**config.mk**
```make
export PLATFORM = asap7
export DESIGN_NAME = spi_tx_arbiter
export DESIGN_NICKNAME = d
export VERILOG_FILES = /design/src/rtl/spi_tx_arbiter_pkg.sv /design/src/rtl/spi_tx_arbiter.sv
export SDC_FILE = /design/constraint.sdc
export NUM_CORES = 1
export LEC_CHECK = 0
export BUFFER_PORTS_ARGS = -buffer_cell BUFx2_ASAP7_75t_R
export CORE_UTILIZATION = 51
export CORNER = TC
export DETAILED_ROUTE_END_ITERATION = 16
export PLACE_DENSITY = 0.84
export SYNTH_ARGS = -nofsm -noshare
export SYNTH_HDL_FRONTEND = slang
export SYNTH_SLANG_ARGS = --single-unit
```
**constraint.sdc**
```tcl
# times in ps, capacitances in fF
create_clock -name SPI_Clk -period 289 [get_ports SPI_Clk]
set_input_delay 28.9 -clock SPI_Clk [delete_from_list [all_inputs] [get_ports SPI_Clk]]
set_output_delay 28.9 -clock SPI_Clk [all_outputs]
set_load 3 [all_outputs]
```
**src/rtl/spi_tx_arbiter_pkg.sv**
```systemverilog
// Shared SPI transmit constants, state/owner encodings and the slot grant decision.
package spi_tx_arbiter_pkg;

  localparam int SPI_SDEPTH = 8;
  localparam int SPI_CWIDTH = 4;

  localparam logic [SPI_SDEPTH-1:0] SPI_IDLE_FILL = 8'hFF;

  localparam logic [1:0] ST_IDLE = 2'b00;
  localparam logic [1:0] ST_RSP  = 2'b01;
  localparam logic [1:0] ST_DAT  = 2'b10;

  localparam logic [1:0] OWN_IDLE = 2'b00;
  localparam logic [1:0] OWN_RSP  = 2'b01;
  localparam logic [1:0] OWN_DAT  = 2'b10;

  typedef struct packed {
    logic [1:0] nxt_state;
    logic       take_rsp;
    logic       take_dat;
    logic       underrun;
  } arb_dec_t;

  // Decision for one slot. fair_hit means RSP has used up its run while DAT waits.
  function automatic arb_dec_t arb_decide(input logic [1:0] state,
                                          input logic       rsp_v,
                                          input logic       rsp_l,
                                          input logic       dat_v,
                                          input logic       dat_l,
                                          input logic       fair_hit);
    arb_dec_t d;
    d           = '0;
    d.nxt_state = state;
    case (state)
      ST_IDLE: begin
        if (rsp_v && !(dat_v && fair_hit)) begin
          d.take_rsp  = 1'b1;
          d.nxt_state = rsp_l ? ST_IDLE : ST_RSP;
        end else if (dat_v) begin
          d.take_dat  = 1'b1;
          d.nxt_state = dat_l ? ST_IDLE : ST_DAT;
        end
      end
      ST_RSP: begin
        if (rsp_v) begin
          d.take_rsp  = 1'b1;
          d.nxt_state = rsp_l ? ST_IDLE : ST_RSP;
        end else begin
          d.underrun  = 1'b1;
        end
      end
      ST_DAT: begin
        if (dat_v) begin
          d.take_dat  = 1'b1;
          d.nxt_state = dat_l ? ST_IDLE : ST_DAT;
        end else begin
          d.underrun  = 1'b1;
        end
      end
      default: d.nxt_state = ST_IDLE;
    endcase
    return d;
  endfunction

endpackage

```
**src/rtl/spi_tx_arbiter.sv**
```systemverilog
// Arbitrates response and data byte streams onto the shared SPI shift-out register,
// one byte per shifter slot, with packet-level ownership and a fairness cap for RSP.
module spi_tx_arbiter
  import spi_tx_arbiter_pkg::*;
#(
  parameter int SDEPTH   = SPI_SDEPTH,
  parameter int FAIR_MAX = 4
) (
  input  logic              SPI_Clk,
  input  logic              SPI_ResetN,
  input  logic              SPI_AlmostEmptyN,
  output logic              SPI_Data_RdyN,
  output logic [SDEPTH-1:0] SPI_Data_Out,
  input  logic              Rsp_Valid,
  input  logic              Rsp_Last,
  input  logic [SDEPTH-1:0] Rsp_Data,
  output logic              Rsp_Ack,
  input  logic              Dat_Valid,
  input  logic              Dat_Last,
  input  logic [SDEPTH-1:0] Dat_Data,
  output logic              Dat_Ack,
  output logic [1:0]        Tx_Owner,
  output logic              Tx_Underrun
);

  localparam logic [SDEPTH-1:0]     FILL     = SDEPTH'(SPI_IDLE_FILL);
  localparam logic [SPI_CWIDTH-1:0] FAIR_LIM = SPI_CWIDTH'(FAIR_MAX);

  logic [1:0]            state;
  logic [SPI_CWIDTH-1:0] fair_cnt;
  logic                  load_q;
  logic                  slot;
  arb_dec_t              dec;
  logic [SDEPTH-1:0]     nxt_byte;
  logic [SPI_CWIDTH-1:0] nxt_cnt;

  // A slot is taken only while no load is in flight, so a long low on
  // AlmostEmptyN cannot produce two back-to-back strobes.
  assign slot = !SPI_AlmostEmptyN && !load_q;

  always_comb begin
    dec      = arb_decide(state, Rsp_Valid, Rsp_Last, Dat_Valid, Dat_Last,
                          fair_cnt >= FAIR_LIM);
    nxt_byte = FILL;
    nxt_cnt  = fair_cnt;
    if (dec.take_rsp)      nxt_byte = Rsp_Data;
    else if (dec.take_dat) nxt_byte = Dat_Data;
    // Fairness only counts packet grants, which happen in IDLE.
    if (state == ST_IDLE) begin
      if (dec.take_dat)      nxt_cnt = '0;
      else if (dec.take_rsp) nxt_cnt = Dat_Valid ? fair_cnt + 1'b1 : '0;
    end
  end

  always_ff @(posedge SPI_Clk or negedge SPI_ResetN) begin
    if (!SPI_ResetN) begin
      state        <= ST_IDLE;
      fair_cnt     <= '0;
      load_q       <= 1'b0;
      SPI_Data_Out <= FILL;
      Rsp_Ack      <= 1'b0;
      Dat_Ack      <= 1'b0;
      Tx_Underrun  <= 1'b0;
    end else begin
      load_q      <= slot;
      Rsp_Ack     <= slot && dec.take_rsp;
      Dat_Ack     <= slot && dec.take_dat;
      Tx_Underrun <= slot && dec.underrun;
      if (slot) begin
        state        <= dec.nxt_state;
        fair_cnt     <= nxt_cnt;
        SPI_Data_Out <= nxt_byte;
      end
    end
  end

  assign SPI_Data_RdyN = !load_q;

  always_comb begin
    case (state)
      ST_RSP:  Tx_Owner = OWN_RSP;
      ST_DAT:  Tx_Owner = OWN_DAT;
      default: Tx_Owner = OWN_IDLE;
    endcase
  end

endmodule

```
**Yosys cells after proc, flatten, opt, wreduce, memory -nomap -nowiden**

Index checks and enable logic that the tools add are counted.

- Logic and storage cells: 45
- Output and inout port bits: 14
- Flip-flop bits (word level): 18

- Add/subtract/negate cells: 1
- Eq/ne operators: 3
- Mux-type cells: 20
- Reductions and logical operators: 13
- Magnitude comparators: 1

Operator list:

| kind | number |
|---|---|
| 8-bit 2-to-1 mux | 2 |
| 4-bit 2-to-1 mux | 3 |
| 1-bit logical AND | 6 |
| 1-bit 2-to-1 mux | 6 |
| 2-bit 2-to-1 mux | 3 |
| 1-bit case mux with 2 select lines | 3 |
| 2-bit case mux with 3 select lines | 1 |
| 4-bit by 1-bit adder with 4-bit output (second input constant) | 1 |
| 4-bit by 3-bit greater-or-equal comparator with 1-bit output (second input constant) | 1 |
| 2-bit case mux with 2 select lines | 1 |
| 1-bit zero test | 3 |
| 3-bit 2-to-1 mux | 1 |
| 3-bit AND reduction | 1 |
| 2-bit by 1-bit equality test with 1-bit output (second input constant) | 1 |
| 2-bit equality test (second input constant) | 1 |
| 2-bit zero test | 1 |
| 2-bit inequality test (second input constant) | 1 |
| 2-bit AND reduction | 1 |
| 2-bit nonzero test | 1 |

**Depth between registers and ports, before layout**

Gate-level depths: netlist of run 1.

- Word-level depth: 8
- Gate-level depth with buffers: 6

**Worst setup path before layout of run 1**

Ideal clock, no wire load.

- Path kind: register to register
- Start: reg state[1]
- End: reg fair_cnt[0]
- Path buffers: 2
- Path slack: 67.9 ps
- Arrival time: 202.2 ps
- Stages on the path, launching flop included: 7
- Cell sequence: DFFASRHQNx1 > BUFx6f > AND4x2 > OR3x2 > BUFx6f > AND3x1 > AO21x2

- Word-level cells in the longest chain between the ends: 4
- Elaborated cells between the ends (all ways): 8
- Classes of those cells: 2 x eq/ne; 3 x mux; 3 x reduce/logical

RTL lines:

| element | RTL line | text |
|---|---|---|
| start, declared | spi_tx_arbiter.sv:29 | `logic [1:0] state;` |
| start signal, assigned | spi_tx_arbiter.sv:70 | `state <= dec.nxt_state;` |
| 2-bit equality test, or another cell as far along | spi_tx_arbiter_pkg.sv:34 | `case (state)` |
| 1-bit case mux with 2 select lines | spi_tx_arbiter_pkg.sv:34 |  |
| 2-bit nonzero test (no line) | - |  |
| 3-bit AND reduction (no line) | - |  |
| end signal, assigned | spi_tx_arbiter.sv:71 | `fair_cnt <= nxt_cnt;` |
| end, declared | spi_tx_arbiter.sv:30 | `logic [SPI_CWIDTH-1:0] fair_cnt;` |

Parallel ways exist; a longest one is shown, timed or not.
A chain may end at the register's enable or synchronous reset.

**Final worst setup path of run 1**

- Start: reg state[1]
- End: reg fair_cnt[1]

Same word-level chain as after synthesis.

==> flow_metrics.env, run 1 <==
export IMPL_worst_endpoint_arrival_ps=280
export IMPL_grt_pass1_vias=1108
export IMPL_grt_max_degree=19
export IMPL_max_freq_mhz=4050
export IMPL_synth_seq_area_share_pct=47.7
export IMPL_clk_pin_slew_ps=33
export IMPL_maxCapViolCount=0
export IMPL_wl_m3_um=130
export IMPL_synth_comb_area_leader="simple AND/OR/NAND/NOR gates"
export IMPL_die_width_um=7.30
export IMPL_syn_inst=100
export IMPL_critPathTopFamily="simple AND/OR/NAND/NOR gates"
export IMPL_layout_drive_gt1_share_pct=51.6
export IMPL_postCtsSetupBuffers=0
export IMPL_grt_overflow=0
export IMPL_slowest_stage="DFFASRHQNx1"
export IMPL_hold_ws_ps=2.89
export IMPL_placed_cells=187
export IMPL_cp_data_required_time_ps=322
export IMPL_first_pass_iters=2
export IMPL_worstSetupPathType="register to register"
export IMPL_worst_pin_slew_ps=88.8
export IMPL_io_pins=37
export IMPL_ys_types=21
export IMPL_num_rows=19
export IMPL_rrSetupSlack_ps=42
export IMPL_powerDensity_nw_per_um2=13700
export IMPL_peakVddDrop_mv=6.65
export IMPL_worstReg2RegEnd="fair_cnt[1]"
export IMPL_numCtsBuffers=3
export IMPL_status="finished, final reports clean"
export IMPL_gp_congestion=0.490
export IMPL_clock_sinks=18
export IMPL_fillers=142
export IMPL_dr_first_iter_drc_count=14
export IMPL_final_cells=193
export IMPL_hp_class="primary input to asynchronous set/reset pin"
export IMPL_vias=1066
export IMPL_top_layer="M5"
export IMPL_synth_seq_cells=18
export IMPL_synth_area_sq_um=14.3
export IMPL_fp_dieH_um=7.30
export IMPL_timing_final_hold_violations=0
export IMPL_setup_tns_ps=0
export IMPL_start_kind="register"
export IMPL_period_minus_slack_ps=247
export IMPL_max_stage_delay_ps=87
export IMPL_remaining_drc_errors=0
export IMPL_nets=179
export IMPL_io_buffers=36
export IMPL_drv_slew=0
export IMPL_clockBufferDepth=2
export IMPL_p_leak_nw=12.1
export IMPL_wl_per_cell_um=1.41
export IMPL_cts_resized=0
export IMPL_core_sq_um=26.9
export IMPL_crit_fanout=12
export IMPL_wl_m4_um=27
export IMPL_dp_hpwl_um=217
export IMPL_cts_tree="done"
export IMPL_crit_buf_inv=0
export IMPL_grt_pass1_wl_um=446
export IMPL_grt_setup_unrepaired="false"
export IMPL_yosys_warnings=1
export IMPL_synth_xor_xnor_area_share_pct=0
export IMPL_yosys_area_share_simple_pct=22.9
export IMPL_synth_compound_area_share_pct=20.0
export IMPL_skew_ps=2.76
export IMPL_setup_viol=0
export IMPL_maxSlewHeadroom_pct=72.3
export IMPL_dieArea_sq_um=53.2
export IMPL_synthAdderAreaFrac_pct=0
export IMPL_syn_avg_cell_area_sq_um=0.143
export IMPL_path_cells="AND4x2, OR3x2, AND5x1, OR3x1"
export IMPL_grt_usage_pct=6.89
export IMPL_diodes=0
export IMPL_routed_wl_um=272
export IMPL_ant_nets=0
export IMPL_crit_path_end_kind="register"
export IMPL_start_util_pct=53.2
export IMPL_h_tree_depth=1
export IMPL_rr_startpoint="state[1]"
export IMPL_reg2reg_depth=4
export IMPL_m2Wirelength_um=85
export IMPL_clockRootBuffer="BUFx2"
export IMPL_area_delta_synth_final_pct=32.1
export IMPL_viasPerCell=5.52
export IMPL_min_period_over_period_pct=85.5
export IMPL_clock_latency_ps=45
## state kept, by name, indices dropped and copies added (netlist names)
register / cells
SPI_Data_Out: 8
load_q: 1
Rsp_Ack: 1
Dat_Ack: 1
state: 2
Tx_Underrun: 1
fair_cnt: 4
## stage by stage
| stage | setup WS (ps) | utilization (%) | area, sq um | total power, mW |
|---|---|---|---|---|
| 2_1_floorplan | 67.9 | - | 15.0 | 0.194 |
| 3_3_place_gp | 51.8 | 68.3 | 18.4 | 0.213 |
| 3_5_place_dp | 45.4 | 68.3 | 18.4 | 0.215 |
| 4_1_cts | 42.5 | 70.3 | 18.9 | 0.260 |
| 5_1_grt | 38.6 | 70.3 | 18.9 | 0.268 |
| 6_report | 41.8 | 70.3 | 18.9 | 0.259 |
## worst max path at each step
stage              from          end  slack [ps]  cells past startpoint
2_1_floorplan  state[1]  fair_cnt[0]          68                      6
3_3_place_gp   state[1]  fair_cnt[1]          52                      4
3_5_place_dp   state[1]  fair_cnt[1]          45                      4
4_1_cts        state[1]  fair_cnt[1]          42                      4
5_1_grt        state[1]  fair_cnt[1]          39                      4
6_report       state[1]  fair_cnt[1]          42                      4
## metal layers
layer	up-vias	global-route usage, %
M1	417	-
M7	-	0
M2	541	12.9
M5	0	5.32
M4	29	2.36
M3	79	13.6
M6	0	0
## logic make-up after synthesis
group | Yosys count
buffers and inverters | 23
and+or+nand+nor | 34
DFF | 18
other | 1
AOI/OAI and AO/OA | 24
## cell type report
class | instances | area [sq um] | area share (%)
multi-input cells | 58 | 6.14 | 32.5
flip-flops and latches | 18 | 6.82 | 36.1
clock buffers | 4 | 0.394 | 2.08
repair buffers | 39 | 2.86 | 15.1
tie cells | 18 | 0.787 | 4.17
inverters | 18 | 0.787 | 4.17
well taps | 38 | 1.11 | 5.86
## Yosys cell counts (all sizes together)
master | number | share of area, %
AND2 | 4 | 2.4
AND3 | 2 | 1.2
AND4 | 2 | 1.6
AND5 | 2 | 2.9
AO21 | 4 | 2.7
AO22 | 8 | 8.2
AOI21 | 1 | 0.82
AOI211 | 1 | 1.2
BUF | 5 | 3.6
DFFASRHQN | 18 | 48
INV | 18 | 5.5
NAND2 | 4 | 2.4
NOR2 | 6 | 3.7
OA21 | 10 | 7.1
OR2 | 9 | 5.5
OR3 | 5 | 3.2
TIEHI | 1 | 0.31
## layout by cell type (no fill, tap or decap)
master	instances
OR2x2	9
BUFx2	41
NOR2x1	6
OA21x2	10
OR3x2	1
BUFx3	1
BUFx8	1
TIEHIx1	18
OR3x1	4
INVx1	18
AND3x1	2
AOI21x1	1
DFFASRHQNx1	18
AND5x1	1
NAND2x1	4
AND5x2	1
AOI211x1	1
AND2x2	4
AO21x1	2
AO21x2	2
AO22x2	8
AND4x2	2
## power by group
part	internal [mW]	switching, mW	total, mW
clock	0.0223	0.0233	0.0455
sequential	0.0863	0.0166	0.103
combinational	0.0559	0.0545	0.110
total	0.164	0.0943	0.259
## what timing repair did
action | 4_1_cts | 5_1_grt
endpoints found under the setup margin | 0 | 0
endpoints found under the hold margin | 18 | 0
hold buffers | 2 | 0
Power figures use the tool's default switching activity.
==> inputs of run 2 (changes only) <==
Settings changed: ABC_AREA from default to 1, CORE_UTILIZATION 51 to 52, PLACE_DENSITY 0.84 to 0.83.
==> flow_metrics.env, run 2 <==
export IMPL_status="finished, final reports clean"
export IMPL_async_reset_ff_share_pct=100
export IMPL_grt_pass1_vias=1193
export IMPL_synth_area_top_cells="DFFASRHQNx1, OAI21x1, NOR2x1"
export IMPL_clk_pin_slew_ps=31
export IMPL_io_buffers=36
export IMPL_fp_dieH_um=7.58
export IMPL_grt_usage_pct=6.75
export IMPL_synth_common_cells="INVx1, DFFASRHQNx1, OAI21x1, NOR2x1, NAND2x1"
export IMPL_p_leak_nw=12.8
export IMPL_cts_tree="done"
export IMPL_cts_resized=0
export IMPL_wl_per_cell_um=1.39
export IMPL_area_delta_synth_final_pct=30.4
export IMPL_clockRootBuffer="BUFx2"
export IMPL_routed_wl_um=305
export IMPL_h_tree_depth=1
export IMPL_first_pass_iters=2
export IMPL_period_minus_slack_ps=265
export IMPL_syn_avg_cell_area_sq_um=0.140
export IMPL_slowest_stage="DFFASRHQNx1"
export IMPL_io_pins=37
export IMPL_num_rows=20
export IMPL_worst_pin_slew_ps=143
export IMPL_synth_area_sq_um=16.2
export IMPL_top_regs="SPI_Data_Out x8, fair_cnt x4, state x2"
export IMPL_dr_first_iter_drc_count=16
export IMPL_start_kind="register"
export IMPL_min_period_over_period_pct=91.8
export IMPL_worstSetupPathType="register to register"
export IMPL_nets=203
export IMPL_grt_max_degree=19
export IMPL_core_sq_um=29.7
export IMPL_synth_top_cell_by_area="DFFASRHQNx1"
export IMPL_largest_register_ff_count=8
export IMPL_drv_slew=0
export IMPL_synth_top_area_share_pct=42.1
export IMPL_layout_drive_gt1_share_pct=33.5
export IMPL_worst_endpoint_arrival_ps=294
export IMPL_max_stage_delay_ps=82
export IMPL_numCtsBuffers=3
export IMPL_dieArea_sq_um=57.5
export IMPL_ys_types=18
export IMPL_vias=1196
export IMPL_yosys_warnings=1
export IMPL_hold_depth=3
export IMPL_remaining_drc_errors=0
export IMPL_dominantRegCellSynth="DFFASRHQNx1"
export IMPL_postCtsSetupBuffers=0
export IMPL_diodes=0
export IMPL_largest_register="SPI_Data_Out"
export IMPL_timing_final_hold_violations=0
export IMPL_grt_pass1_wl_um=507
export IMPL_maxSlewHeadroom_pct=55.4
export IMPL_synth_seq_cells=18
export IMPL_layout_common_cells="BUFx2, INVx1, DFFASRHQNx1, TIEHIx1, OAI21x1"
export IMPL_clock_latency_ps=44
export IMPL_skew_ps=3.39
export IMPL_crit_path_end_kind="register"
export IMPL_cp_data_required_time_ps=318
export IMPL_path_cells="NAND2x1, AO21x1, NOR2x1, OAI21x1, BUFx2"
export IMPL_ant_nets=0
export IMPL_start_util_pct=54.5
export IMPL_dp_hpwl_um=244
export IMPL_power_mw=0.268
export IMPL_peakVddDrop_mv=6.46
export IMPL_syn_inst=116
export IMPL_die_width_um=7.58
export IMPL_grt_setup_unrepaired="false"
export IMPL_synth_seq_area_share_pct=42.1
export IMPL_clockBufferDepth=2
export IMPL_grt_overflow=0
export IMPL_setup_tns_ps=0
export IMPL_reg2reg_depth=5
export IMPL_layout_commonest_cell="BUFx2"
export IMPL_gp_congestion=0.483
export IMPL_clock_sinks=18
export IMPL_powerDensity_nw_per_um2=12700
export IMPL_maxCapViolCount=0
export IMPL_crit_fanout=10
export IMPL_max_freq_mhz=3770
export IMPL_post_synth_top_count_cell="INVx1"
export IMPL_hp_class="primary input to register"
export IMPL_setup_viol=0
export IMPL_viasPerCell=5.46
[run 2: changes by cell type in the layout (fill, tap and decap cells not counted), moves of 3 or more]
| cell | before | now |
|---|---|---|
| NAND2x1 | 4 | 13 |
| NAND3x1 | 0 | 3 |
| OAI21x1 | 0 | 18 |
| NOR2x1 | 6 | 15 |
| OR3x1 | 4 | 1 |
| OA21x2 | 10 | 0 |
| OR2x2 | 9 | 0 |
| BUFx2 | 41 | 48 |
| AOI21x1 | 1 | 10 |
| AO22x2 | 8 | 0 |
[run 2: metal layers]
metal / track usage, % / wire length (um) / vias to the layer above
M7: 0 / 0 / -
M6: 0 / 0 / 0
M5: 2.26 / 10 / 0
M4: 3.21 / 31 / 17
M3: 14.0 / 158 / 74
M2: 13.6 / 106 / 639
M1: - / - / 466
[run 2: cell type report]
type                            instances  area, sq um
Fill cell                             161         8.60
Multi-Input combinational cell         72         7.60
Sequential cell                        18         6.82
Timing Repair Buffer                   47         3.46
Tap cell                               40         1.17
Inverter                               20        0.919
Tie cell                               18        0.787
Clock buffer                            4        0.394
[run 2: worst paths after layout]
check / start / endpoint / slack [ps]
min in group asynchronous: SPI_ResetN / Dat_Ack / 5
worst max register to register: state[1] / SPI_Data_Out[1] / 24
worst min-delay path: Rsp_Data[7] / SPI_Data_Out[7] / 1
worst max-delay path: state[1] / SPI_Data_Out[1] / 24
max in group asynchronous: SPI_ResetN / SPI_Data_Out[2] / 231
worst min register to register: fair_cnt[3] / fair_cnt[3] / 62
[run 2: timing repair]
item                                   CTS  global route
setup endpoints to repair                0             0
hold buffers                             1             8
endpoints found under the hold margin   10             5
[run 2: cells by family after synthesis]
| family | synth area share [%] |
|---|---|
| xor+xnor | 1.98 |
| simple gates | 22.2 |
| compound gates | 22.7 |
| buf+inv | 10.8 |
| other cells | 0.270 |
| flops | 42.1 |
[run 2: critical path, delay by kind of cell (launching register included)]
family / cells / cell delay (ps)
flops: 1 / 82
compound gates: 2 / 82
simple gates: 2 / 61
buf+inv: 1 / 20
[run 2: per-stage QoR]
stage          hold WS, ps  util [%]  instance area (sq um)  cells  setup WS (ps)
2_1_floorplan         2.23         -                   17.0    133           69.4
3_3_place_gp          44.4      67.5                   20.1    206           47.8
3_5_place_dp          44.4      67.5                   20.1    206           40.6
4_1_cts              0.820      69.1                   20.6    211           37.4
5_1_grt              0.693      71.1                   21.1    219           17.0
6_report              1.46      71.1                   21.1    219           23.7
[run 2: where the power goes]
part	leakage, nW	total (mW)	internal [mW]	switching [mW]
Clock	0.443	0.0447	0.0223	0.0224
Sequential	3.03	0.0950	0.0819	0.0130
Combinational	9.36	0.128	0.0529	0.0754
Total	12.8	0.268	0.157	0.111
==> inputs of run 3 (changes only) <==
Settings changed: MAX_ROUTING_LAYER from default to M5, REMOVE_ABC_BUFFERS from default to 1.
==> flow_metrics.env, run 3 (synthesized netlist as in run 2, its figures left out) <==
export IMPL_status="finished, final reports clean"
export IMPL_wl_m4_um=33
export IMPL_io_buffers=36
export IMPL_crit_path_end_kind="output port"
export IMPL_postCtsSetupBuffers=0
export IMPL_maxSlewHeadroom_pct=56.8
export IMPL_wl_per_cell_um=1.36
export IMPL_grt_setup_unrepaired="false"
export IMPL_clk_pin_slew_ps=31
export IMPL_drv_slew=0
export IMPL_skew_ps=3.74
export IMPL_viasPerCell=5.41
export IMPL_routed_wl_um=290
export IMPL_remaining_drc_errors=0
export IMPL_dr_first_iter_drc_count=8
export IMPL_nets=198
export IMPL_dieArea_sq_um=57.5
export IMPL_worst_slack_ps=39.0
export IMPL_start_kind="register"
export IMPL_wl_m3_um=143
export IMPL_power_mw=0.265
export IMPL_first_pass_iters=2
export IMPL_largest_register_ff_count=8
export IMPL_maxCapViolCount=0
export IMPL_dp_slack_ps=41.1
export IMPL_dp_hpwl_um=235
export IMPL_worstSetupPathType="register to output port"
export IMPL_largest_register="SPI_Data_Out"
export IMPL_core_sq_um=29.7
export IMPL_setup_viol=0
export IMPL_cp_data_required_time_ps=260
export IMPL_grt_overflow=0
export IMPL_h_tree_depth=1
export IMPL_m2Wirelength_um=94
export IMPL_worst_pin_slew_ps=138
export IMPL_p_leak_nw=12.5
export IMPL_cts_tree="done"
export IMPL_clockBufferDepth=2
export IMPL_vias=1157
export IMPL_crit_fanout=7
export IMPL_grt_pass1_wl_um=483
export IMPL_layout_drive_gt1_share_pct=31.6
export IMPL_powerDensity_nw_per_um2=12700
export IMPL_top_regs="SPI_Data_Out x8, fair_cnt x4, state x2"
export IMPL_layout_common_cells="BUFx2, INVx1, DFFASRHQNx1, TIEHIx1, OAI21x1"
export IMPL_numCtsBuffers=3
export IMPL_diodes=0
export IMPL_gp_congestion=0.528
export IMPL_grt_pass1_vias=1140
export IMPL_die_width_um=7.58
export IMPL_setup_tns_ps=0
export IMPL_io_pins=37
export IMPL_area_delta_synth_final_pct=28.1
export IMPL_peakVddDrop_mv=6.69
export IMPL_min_period_over_period_pct=86.5
export IMPL_clock_latency_ps=45
export IMPL_fp_dieH_um=7.58
export IMPL_num_rows=20
export IMPL_hp_class="primary input to register"
export IMPL_grt_max_degree=19
export IMPL_timing_final_hold_violations=0
export IMPL_grt_usage_pct=8.43
export IMPL_clock_sinks=18
export IMPL_layout_commonest_cell="BUFx2"
export IMPL_period_minus_slack_ps=250
export IMPL_worst_endpoint_arrival_ps=221
export IMPL_start_util_pct=54.5
export IMPL_max_freq_mhz=4000
export IMPL_fillers=178
export IMPL_clockRootBuffer="BUFx2"
export IMPL_ant_nets=0
## run 3: changes by cell type in the layout (fill, tap and decap cells not counted)
| cell | delta |
|---|---|
| BUFx2 | -5 |
## run 3: layout make-up
class	count	area (sq um)	area share, %
clock buffers	4	0.394	1.89
inverters	20	0.919	4.42
multi-input cells	72	7.60	36.6
flip-flops and latches	18	6.82	32.8
well taps	40	1.17	5.61
tie cells	18	0.787	3.79
repair buffers	42	3.09	14.9
## run 3: repair_timing
item | 4_1_cts | 5_1_grt
endpoints found under the hold margin | 10 | 3
hold buffers | 1 | 3
gates resized for setup | 0 | 0
## run 3: final timing paths
check	depth (start not counted)	startpoint	to	slack (ps)
max in group asynchronous	2	SPI_ResetN	SPI_Data_Out[6]	233
min in group asynchronous	2	SPI_ResetN	fair_cnt[0]	5
setup / recovery	3	state[0]	Tx_Owner[1]	39
hold reg to reg	1	fair_cnt[3]	fair_cnt[3]	62
hold / removal	3	Dat_Data[3]	SPI_Data_Out[3]	1
setup reg to reg	4	state[1]	SPI_Data_Out[6]	42
## run 3: per-stage QoR
step	instance area, sq um	utilization (%)	cells	hold slack [ps]
final	20.8	69.9	214	1.00
after detailed placement	20.1	67.5	206	45.2
after CTS	20.6	69.1	211	0.365
after global placement	20.1	67.5	206	44.5
after floorplan	16.1	-	128	2.23
after global routing	20.8	69.9	214	0.0428
## run 3: critical path: stages, from the launching register on
cell         delay, ps
DFFASRHQNx1         91
INVx1               34
NOR2x1              21
BUFx2               29
## run 3: report_power, final
group          leakage (nW)  switching, mW  internal [mW]
Sequential             3.03         0.0133         0.0819
Combinational          9.02         0.0741         0.0505
Clock                 0.443         0.0225         0.0223
Total                  12.5          0.110          0.155
## run 3: routing by layer
metal,GRT usage (%),vias to the layer above,part of all wire (%)
M1,-,456,-
M2,12.3,600,32
M3,13.6,79,49
M4,2.78,22,11
M5,2.98,0,6.2
M6,-,0,0
M7,-,-,0
